--- src/rtl/regfile_dump_reader.sv ---
// Debug reader that walks the register file through one read port and streams
// a sync byte followed by every register, little-endian, on a valid/ready byte link.
module regfile_dump_reader #(
  parameter int unsigned ADDRESS_WIDTH = 5,
  parameter int unsigned DATA_WIDTH    = 32,
  parameter int unsigned NUM_REGS      = 32,
  parameter logic [7:0]  SYNC_BYTE     = 8'hA5
) (
  input  logic                     clk,
  input  logic                     rst,
  input  logic                     start_i,
  output logic                     busy_o,
  output logic                     done_o,
  output logic [ADDRESS_WIDTH-1:0] rd_id_o,
  input  logic [DATA_WIDTH-1:0]    rd_data_i,
  output logic [7:0]               tx_data_o,
  output logic                     tx_valid_o,
  input  logic                     tx_ready_i
);

  localparam int unsigned BytesPerReg = DATA_WIDTH / 8;
  localparam int unsigned CntW        = (BytesPerReg > 1) ? $clog2(BytesPerReg) : 1;

  localparam logic [CntW-1:0]          LastByte = CntW'(BytesPerReg - 1);
  localparam logic [ADDRESS_WIDTH-1:0] LastIdx  = ADDRESS_WIDTH'(NUM_REGS - 1);

  typedef enum logic [2:0] {StIdle, StHeader, StLoad, StSend, StDone} state_e;

  state_e                   state_q, state_d;
  logic [ADDRESS_WIDTH-1:0] idx_q, idx_d;
  logic [CntW-1:0]          byte_cnt_q, byte_cnt_d;
  logic [DATA_WIDTH-1:0]    shreg_q, shreg_d;

  always_ff @(posedge clk) begin
    if (rst) begin
      state_q    <= StIdle;
      idx_q      <= '0;
      byte_cnt_q <= '0;
      shreg_q    <= '0;
    end else begin
      state_q    <= state_d;
      idx_q      <= idx_d;
      byte_cnt_q <= byte_cnt_d;
      shreg_q    <= shreg_d;
    end
  end

  always_comb begin
    state_d    = state_q;
    idx_d      = idx_q;
    byte_cnt_d = byte_cnt_q;
    shreg_d    = shreg_q;
    busy_o     = 1'b0;
    done_o     = 1'b0;
    rd_id_o    = '0;
    tx_data_o  = '0;
    tx_valid_o = 1'b0;

    unique case (state_q)
      StIdle: begin
        if (start_i) state_d = StHeader;
      end
      StHeader: begin
        busy_o     = 1'b1;
        tx_valid_o = 1'b1;
        tx_data_o  = SYNC_BYTE;
        if (tx_ready_i) begin
          idx_d   = '0;
          state_d = StLoad;
        end
      end
      StLoad: begin
        // Capture point: later writes to this register do not affect its bytes.
        busy_o     = 1'b1;
        rd_id_o    = idx_q;
        shreg_d    = rd_data_i;
        byte_cnt_d = '0;
        state_d    = StSend;
      end
      StSend: begin
        busy_o     = 1'b1;
        rd_id_o    = idx_q;
        tx_valid_o = 1'b1;
        tx_data_o  = shreg_q[7:0];
        if (tx_ready_i) begin
          shreg_d    = shreg_q >> 8;
          byte_cnt_d = byte_cnt_q + CntW'(1);
          if (byte_cnt_q == LastByte) begin
            if (idx_q == LastIdx) begin
              state_d = StDone;
            end else begin
              idx_d   = idx_q + ADDRESS_WIDTH'(1);
              state_d = StLoad;
            end
          end
        end
      end
      StDone: begin
        busy_o  = 1'b1;
        done_o  = 1'b1;
        state_d = StIdle;
      end
      default: state_d = StIdle;
    endcase
  end

endmodule

--- config.mk ---
export PLATFORM = ihp-sg13g2
export DESIGN_NAME = regfile_dump_reader
export DESIGN_NICKNAME = d
export VERILOG_FILES = /design/src/rtl/regfile_dump_reader.sv
export SDC_FILE = /design/constraint.sdc
export NUM_CORES = 1
export LEC_CHECK = 0
export ABC_AREA = 0
export BUFFER_PORTS_ARGS = -buffer_cell sg13g2_buf_2
export CAP_MARGIN = 0
export CELL_PAD_IN_SITES_DETAIL_PLACEMENT = 1
export CELL_PAD_IN_SITES_GLOBAL_PLACEMENT = 1
export CORE_UTILIZATION = 35
export CTS_CLUSTER_SIZE = 5
export DETAILED_ROUTE_END_ITERATION = 12
export HOLD_SLACK_MARGIN = 0.15
export PLACE_DENSITY_LB_ADDON = 0.1
export SLEW_MARGIN = 30
export SYNTH_ARGS = -nofsm -noshare
export SYNTH_HDL_FRONTEND = slang
export SYNTH_SLANG_ARGS = --single-unit
--- constraint.sdc ---
create_clock -name clk -period 1.4 [get_ports clk]
set_input_delay 0.28 -clock clk [delete_from_list [all_inputs] [get_ports clk]]
set_output_delay 0.28 -clock clk [all_outputs]
set_load 0.02 [all_outputs]
==> results.tsv, run 1 <==
metric	value	unit
core area	11430	µm²
simple-gate share of the synthesized area	0.2569	
DR vias	1969	
first-pass GRT wire length	13980	µm
die width	143.6	µm
post-route ant nets	0	
Initial Utilization	0.3614	
CTS Buf Count	9	
pre-CTS setup slack	0.1030	ns
Slowest cell on crit path	dfrbpq_1	
DRT Wirelength	8505	µm
slowest stage delay, CP	0.26	ns
Max Clk Rate	0.7929	GHz
Worst-Skew Late Latency	0.23	ns
compound-gate portion of the synthesized area	0.07547	
Placer Congestion	0.4808	
routed length per instance	22.74	µm
nets	406	
CP Launch Type	flip-flop	
Max Buffers Root-to-Sink	2	
Worst slew margin	0.9126	
RSZ-0062 raised after global routing	no	
P_leak	0.3792	µW
status	completed	
cell area power density	495.2	nW/µm²
Area growth, synth to finish	23.76	%
vias in the first global route	2270	
Total GRT Usage	0.06072	
Row Count	28	
First DRT Iteration DRCs	93	
utilization after layout	0.4473	
Tap Count	0	
via/cell ratio	5.265	
final worst path period need	1.261	ns
Synth Cell Area	4131	µm²
grt total ovfl	0	
critical path required time	1.12	ns
Peak VDD IR	5.410	mV
CTS tree	done	
CTS root buf	buf_4	
antenna cells	0	
largest net degree at the start of global routing	9	
Worst Hold Class	primary input to flip-flop	
die footprint	20630	µm²
final HPWL from detailed placement	6770	µm
clk_skew	0.007569	ns
Die H	143.6	µm
first-pass iteration count of the detailed router	3	
share of layout cells above drive strength 1	0.1818	
Synth warnings	1	
Non-Filler Instances	374	
XOR/XNOR Fraction of Synth Area	0.003514	
Filler cells	840	
synthesized netlist cell count	255	
Mean Syn Cell Area	16.20	µm²
Worst Path Max Fanout	7	
sequential share of the synthesized area	0.4981	
max-fanout violation count	0	
CP Class	flip-flop to output pin	
Critical Path, Cell by Cell	nand2b_1, buf_1, nor2_1, buf_2	
H-Tree Depth	3	
Critical Path AT	0.98	ns
Ports	52	
final setup vio count	0	
Worst-Margin Slew	0.2192	ns
drt drc	0	
max cap viols	0	
total power	2532	µW
initial antenna violation count	0	
synthesis-stage register bit count	42	
unique cell type count in the Yosys netlist	27	
Port Buffers	51	
largest family of logic cells by synthesized area	simple AND/OR/NAND/NOR gates	
pins over their slew limit	0	
Sink Count	42	
post-synthesis mux area share	0.1054	
Period Utilization, post-route	0.9008	
Hold Vio Cnt, Final	0	
post-route setup TNS	0	ns
Setup WS post-layout	0.1388	ns
crit end category	output pin	
placed insts	358	
CTS clk-pin slew, worst paths	0.05	ns
==> critical path: cells and delay by family (launching register included) <==
kind,cells,cell delay (ns)
buffers and inverters,2,0.28
and+or+nand+nor,2,0.22
DFF,1,0.26
==> where the power goes <==
group	switching, µW	internal [µW]	total [µW]
Combinational	146	122	268
Clock	287	249	536
Sequential	24.8	1700	1730
==> per-layer routing <==
layer / wire length (µm) / part of all wire / GRT usage
Metal5: 0 / 0 / 0
Metal4: 34 / 0.0040 / 0
Metal3: 3940 / 0.46 / 0.1013
Metal2: 4529 / 0.53 / 0.1463
==> registers in the layout (all words and copies together), names as in the netlist <==
name,flops
shreg_q,32
idx_q,5
state_q,3
byte_cnt_q,2
==> kinds of logic (layout without fill, tap and decap cells) <==
group	Yosys count	count (layout)
multiplexers	24	24
flip-flops	42	42
other	1	42
buffers and inverters	28	106
AND/OR/NAND/NOR	129	129
XOR/XNOR	1	1
AO/OA/AOI/OAI	30	30
==> cells in the mapped netlist <==
master | number | area share
a21oi_1 | 14 | 0.031
nor4_1 | 1 | 0.0026
nor3_1 | 31 | 0.068
xnor2_1 | 1 | 0.0035
buf_1 | 5 | 0.0088
nand2b_1 | 5 | 0.011
and4_1 | 1 | 0.0035
nor2b_1 | 1 | 0.0022
mux2_1 | 24 | 0.11
dfrbpq_1 | 42 | 0.50
nand3b_1 | 3 | 0.0092
inv_1 | 10 | 0.013
nand4_1 | 1 | 0.0026
nand2_1 | 7 | 0.012
nand3_1 | 3 | 0.0066
a21o_1 | 4 | 0.012
a221oi_1 | 1 | 0.0035
buf_4 | 1 | 0.0035
and2_1 | 10 | 0.022
buf_2 | 10 | 0.022
tiehi | 1 | 0.0018
nor2_1 | 64 | 0.11
or2_1 | 2 | 0.0044
a22oi_1 | 8 | 0.021
buf_8 | 2 | 0.011
o21ai_1 | 2 | 0.0044
a21oi_2 | 1 | 0.0035
==> timing repair <==
item	in CTS	in global routing
setup buffers	0	1
hold buffers	0	0
resized for setup	0	1
setup endpoints to repair	0	5
==> through the flow <==
stage / hold slack, ns / cell area [µm²]
floorplan: 0.2777 / 4429
global placement: 0.3018 / 4937
detailed placement: 0.3015 / 4937
CTS: 0.2201 / 5100
global route: 0.2065 / 5113
finish: 0.2290 / 5113
==> path summary, 6_finish.rpt <==
kind	start	cells after the start	end	slack, ns
worst max register to register	state_q[0]$_SDFFE_PP0P_	6	shreg_q[20]$_SDFFE_PP0P_	0.22
worst min-delay path	rst	2	shreg_q[3]$_SDFFE_PP0P_	0.23
worst min register to register	shreg_q[13]$_SDFFE_PP0P_	2	shreg_q[13]$_SDFFE_PP0P_	0.32
worst max-delay path	state_q[1]$_SDFFE_PP0P_	4	rd_id_o[1]	0.14
==> area by class of cell <==
class | instances | area, µm² | share of cell area
sequential | 42 | 2058 | 0.4024
multi-input combinational | 184 | 1827 | 0.3573
timing repair buffer | 81 | 705.8 | 0.1380
tie | 42 | 304.8 | 0.05962
clock buffer | 9 | 130.6 | 0.02555
inverter | 10 | 54.43 | 0.01065
clock inverter | 6 | 32.66 | 0.006388
==> cell usage in the layout, fill, tap and decap left out, types with 10 or more instances in the layout <==
cell type  Yosys  routed
nor2_1        64      63
buf_2         10      56
dfrbpq_1      42      42
tiehi          1      42
nor3_1        31      31
mux2_1        24      24
buf_1          5      24
inv_1         10      16
a21oi_1       14      14
and2_1        10      10
Power figures use the tool's default switching activity.
==> run 2: changes to the inputs <==
--- a/config.mk
+++ b/config.mk
@@ -10,7 +10,7 @@
 export CAP_MARGIN = 0
 export CELL_PAD_IN_SITES_DETAIL_PLACEMENT = 1
 export CELL_PAD_IN_SITES_GLOBAL_PLACEMENT = 1
-export CORE_UTILIZATION = 35
+export CORE_UTILIZATION = 43
 export CTS_CLUSTER_SIZE = 5
 export DETAILED_ROUTE_END_ITERATION = 12
 export HOLD_SLACK_MARGIN = 0.15
==> results.tsv, run 2 (synthesis results as in run 1) <==
metric	value	unit
Row Count	25	
crit path from	state_q[2]$_SDFFE_PP0P_	
Placer Congestion	0.4857	
Setup WS post-layout	0.1159	ns
final worst path period need	1.284	ns
antenna cells	0	
top flop regs	shreg_q x32, idx_q x5, state_q x3	
most common cell after layout, fill and taps aside	nor2_1	
Tap Count	0	
Worst-Skew Late Latency	0.23	ns
Peak VDD IR	3.470	mV
P_leak	0.2383	µW
status	completed	
max reg flops	32	
CTS clk-pin slew, worst paths	0.05	ns
Metal4 WL post-DR	56	µm
Sink Count	42	
Period Utilization, post-route	0.9172	
RSZ-0062 raised after global routing	no	
pins over their slew limit	0	
clk_skew	0.003109	ns
post-route ant nets	0	
post-route setup TNS	0	ns
top layer in use	Metal4	
grt total ovfl	0	
Port Buffers	51	
wl on Metal2	4576	µm
final HPWL from detailed placement	6607	µm
Critical Path AT	1.00	ns
max-fanout violation count	0	
critical path endpoint	rd_id_o[1]	
share of layout cells above drive strength 1	0.1796	
Hold Vio Cnt, Final	0	
initial antenna violation count	0	
Max Clk Rate	0.7787	GHz
CTS Buf Count	9	
Top reg by flops	shreg_q	
crit end category	output pin	
worst r2r dst	idx_q[3]$_SDFFE_PP0P_	
FF-to-FF Start	state_q[1]$_SDFFE_PP0P_	
Worst Path Max Fanout	7	
pre-CTS setup slack	0.1507	ns
CTS root buf	buf_4	
DRT Wirelength	8437	µm
Worst slew margin	0.9043	
CP Class	flip-flop to output pin	
First DRT Iteration DRCs	104	
first-pass GRT wire length	13490	µm
Area growth, synth to finish	23.45	%
die width	133.0	µm
via/cell ratio	5.212	
cell area power density	496.2	nW/µm²
DR vias	1944	
commonest cells after routing, fill and taps aside	63 x nor2_1, 53 x buf_2, 42 x tiehi	
CTS tree	done	
Die H	133.0	µm
die footprint	17690	µm²
Ports	52	
core area	9208	µm²
critical path required time	1.12	ns
first-pass iteration count of the detailed router	4	
CP Launch Type	flip-flop	
Initial Utilization	0.4487	
Metal3 WL	3804	µm
final setup vio count	0	
Max Buffers Root-to-Sink	2	
Worst Hold Class	primary input to flip-flop	
largest net degree at the start of global routing	9	
hold_buf cts	0	
max cap viols	0	
r2r setup slk	0.21	ns
nets	405	
routed length per instance	22.62	µm
Worst R2R Path Depth	6	
Total GRT Usage	0.06916	
vias in the first global route	2151	
drt drc	0	
H-Tree Depth	3	
Worst-Margin Slew	0.2400	ns
==> run 2: changes by cell type in the layout (fill, tap and decap cells not counted) <==
| cell | previous run | this run |
|---|---|---|
| dfrbpq_2 | 0 | 1 |
| dfrbpq_1 | 42 | 41 |
| buf_1 | 24 | 25 |
| buf_4 | 9 | 11 |
| buf_8 | 1 | 0 |
| buf_2 | 56 | 53 |
==> run 2: per-stage QoR <==
step | utilization | power, µW | hold slack, ns | area (µm²) | std cells
floorplan | - | 1918 | 0.2777 | 4429 | 296
global route | 0.5539 | 2644 | 0.2052 | 5100 | 373
finish | 0.5539 | 2531 | 0.2265 | 5100 | 373
CTS | 0.5517 | 2554 | 0.2170 | 5080 | 372
global placement | 0.5338 | 2003 | 0.3004 | 4915 | 357
detailed placement | 0.5338 | 2012 | 0.2951 | 4915 | 357
==> run 2: worst min-delay path by stage <==
stage | endpoint | cells after the start | startpoint | slack (ns)
final | shreg_q[7]$_SDFFE_PP0P_ | 2 | rst | 0.23
after global routing | shreg_q[29]$_SDFFE_PP0P_ | 3 | rd_data_i[29] | 0.21
after CTS | shreg_q[29]$_SDFFE_PP0P_ | 3 | rd_data_i[29] | 0.22
after detailed placement | idx_q[4]$_SDFFE_PP0P_ | 2 | idx_q[4]$_SDFFE_PP0P_ | 0.30
after global placement | idx_q[4]$_SDFFE_PP0P_ | 2 | idx_q[4]$_SDFFE_PP0P_ | 0.30
after floorplan | idx_q[4]$_SDFFE_PP0P_ | 2 | idx_q[4]$_SDFFE_PP0P_ | 0.28
==> run 2: area by class of cell <==
type	instances	area, µm²
clock buffers	9	130.6
clock inverters	6	32.66
fillers	659	4108
inverters	10	54.43
multi-input cells	184	1827
flip-flops and latches	42	2059
tie cells	42	304.8
repair buffers	80	691.3
==> run 2: report_power, final <==
group	internal [µW]	switching (µW)	total [µW]
clock	249	287	536
combinational	120	147	267
sequential	1700	24.7	1730
total	2070	458	2530
==> run 2: worst max-delay path, cell delays in order (launching register included) <==
cell and delay (ns):
dfrbpq_2 0.22, buf_1 0.11, nand2b_1 0.14, buf_4 0.13, nor2_1 0.06, buf_2 0.11
==> run 2: layer usage <==
| layer | up-vias | track usage |
|---|---|---|
| Metal2 | 851 | 0.1794 |
| Metal1 | 1086 | - |
| Metal3 | 7 | 0.1062 |
| Metal4 | 0 | 0 |
| Metal5 | - | 0 |
==> run 2: what timing repair did <==
item / 4_1_cts / 5_1_grt
endpoints found under the setup margin: 2 / 8
pin swaps: 0 / 1
gates resized for setup: 1 / 3
setup buffers: 0 / 1
==> run 3: changes to the inputs <==
--- a/config.mk
+++ b/config.mk
@@ -14,7 +14,7 @@
 export CTS_CLUSTER_SIZE = 5
 export DETAILED_ROUTE_END_ITERATION = 12
 export HOLD_SLACK_MARGIN = 0.15
-export PLACE_DENSITY_LB_ADDON = 0.1
+export PLACE_DENSITY = 0.92
 export SLEW_MARGIN = 30
 export SYNTH_ARGS = -nofsm -noshare
 export SYNTH_HDL_FRONTEND = slang
==> results.tsv, run 3 (synthesis results as in run 1) <==
metric	value	unit
status	completed	
top flop regs	shreg_q x32, idx_q x5, state_q x3	
CP Launch Type	flip-flop	
post-route ant nets	0	
Critical Path, Cell by Cell	buf_1, nand3b_1, a221oi_1, nand4_1, a21oi_1	
slowest stage delay, CP	0.35	ns
crit end category	flip-flop	
antenna cells	0	
Worst Path Max Fanout	7	
Port Buffers	51	
hold_buf cts	0	
Period Utilization, post-route	0.9565	
Worst-Skew Late Latency	0.23	ns
Max Clk Rate	0.7467	GHz
final setup vio count	0	
cell area power density	497.5	nW/µm²
commonest cells after routing, fill and taps aside	63 x nor2_1, 54 x buf_2, 42 x dfrbpq_1, 42 x tiehi, 31 x nor3_1	
Area growth, synth to finish	22.71	%
CTS Buf Count	9	
vias in the first global route	2063	
CP Class	flip-flop to flip-flop	
core area	9208	µm²
critical path required time	1.51	ns
routed length per instance	22.30	µm
pins over their slew limit	0	
via/cell ratio	5.217	
Critical Path AT	1.45	ns
Worst-Margin Slew	0.4765	ns
max-fanout violation count	0	
First DRT Iteration DRCs	95	
P_leak	0.2366	µW
Initial Utilization	0.4487	
first-pass GRT wire length	12780	µm
Total GRT Usage	0.06535	
H-Tree Depth	3	
Max Buffers Root-to-Sink	2	
post-route setup TNS	0	ns
clk_skew	0.004955	ns
die footprint	17690	µm²
drt drc	0	
CTS clk-pin slew, worst paths	0.05	ns
DRT Wirelength	8230	µm
die width	133.0	µm
Ports	52	
final worst path period need	1.339	ns
Tap Count	0	
Peak VDD IR	3.709	mV
DR vias	1925	
Placer Congestion	0.5012	
RSZ-0062 raised after global routing	no	
critical path's top delay family	compound AO/OA/AOI/OAI gates	
Fin Hold WS	0.2170	ns
share of layout cells above drive strength 1	0.1816	
nets	401	
Filler cells	665	
CTS root buf	buf_4	
max reg flops	32	
Die H	133.0	µm
Worst Hold Class	primary input to flip-flop	
utilization after layout	0.5505	
max cap viols	0	
Worst slew margin	0.8100	
WP buf/inv	1	
most common cell after layout, fill and taps aside	nor2_1	
area occupied by multi-input gates	1833	µm²
largest net degree at the start of global routing	9	
initial antenna violation count	0	
Top reg by flops	shreg_q	
CTS tree	done	
Row Count	25	
Hold Vio Cnt, Final	0	
register area	2058	µm²
Setup Fix Bufs, Post-CTS	0	
Sink Count	42	
first-pass iteration count of the detailed router	4	
Slowest cell on crit path	a221oi_1	
grt total ovfl	0	
final HPWL from detailed placement	6737	µm
-- run 3: through the flow --
stage          cell area [µm²]  instances  total power (µW)  setup slack (ns)
2_1_floorplan             4429        296              1918            0.3544
3_3_place_gp              4895        354              1996            0.2161
3_5_place_dp              4895        354              2010            0.1123
4_1_cts                   5062        369              2533           0.04228
5_1_grt                   5069        369              2611          0.002106
6_report                  5069        369              2522           0.06086
-- run 3: layout make-up --
class | count | share of cell area
Clock buffer | 9 | 0.02577
Clock inverter | 6 | 0.006442
Inverter | 10 | 0.01074
Multi-Input combinational cell | 184 | 0.3615
Sequential cell | 42 | 0.4059
Tie cell | 42 | 0.06013
Timing Repair Buffer | 76 | 0.1296
-- run 3: per-layer routing --
metal | global-route usage | routed length, µm
Metal2 | 0.1794 | 4719
Metal3 | 0.09294 | 3421
Metal4 | 0 | 90
Metal5 | 0 | 0
-- run 3: path summary, 6_finish.rpt --
| check | from | endpoint | slack, ns | cells past startpoint |
|---|---|---|---|---|
| worst max-delay path | state_q[2]$_SDFFE_PP0P_ | idx_q[1]$_SDFFE_PP0P_ | 0.06 | 5 |
| worst max register to register | state_q[2]$_SDFFE_PP0P_ | idx_q[1]$_SDFFE_PP0P_ | 0.06 | 5 |
| worst min register to register | idx_q[4]$_SDFFE_PP0P_ | idx_q[4]$_SDFFE_PP0P_ | 0.32 | 2 |
| worst min-delay path | rst | byte_cnt_q[1]$_SDFFE_PP0P_ | 0.22 | 2 |
-- run 3: power breakdown --
| part | total (µW) | internal, µW | switching (µW) |
|---|---|---|---|
| combinational | 267 | 117 | 150 |
| sequential | 1730 | 1700 | 22.8 |
| clock | 529 | 249 | 280 |
-- run 3: repair_timing --
action	in CTS	in global routing
gates resized for setup	1	2
pin swaps	0	0
setup endpoints to repair	4	3
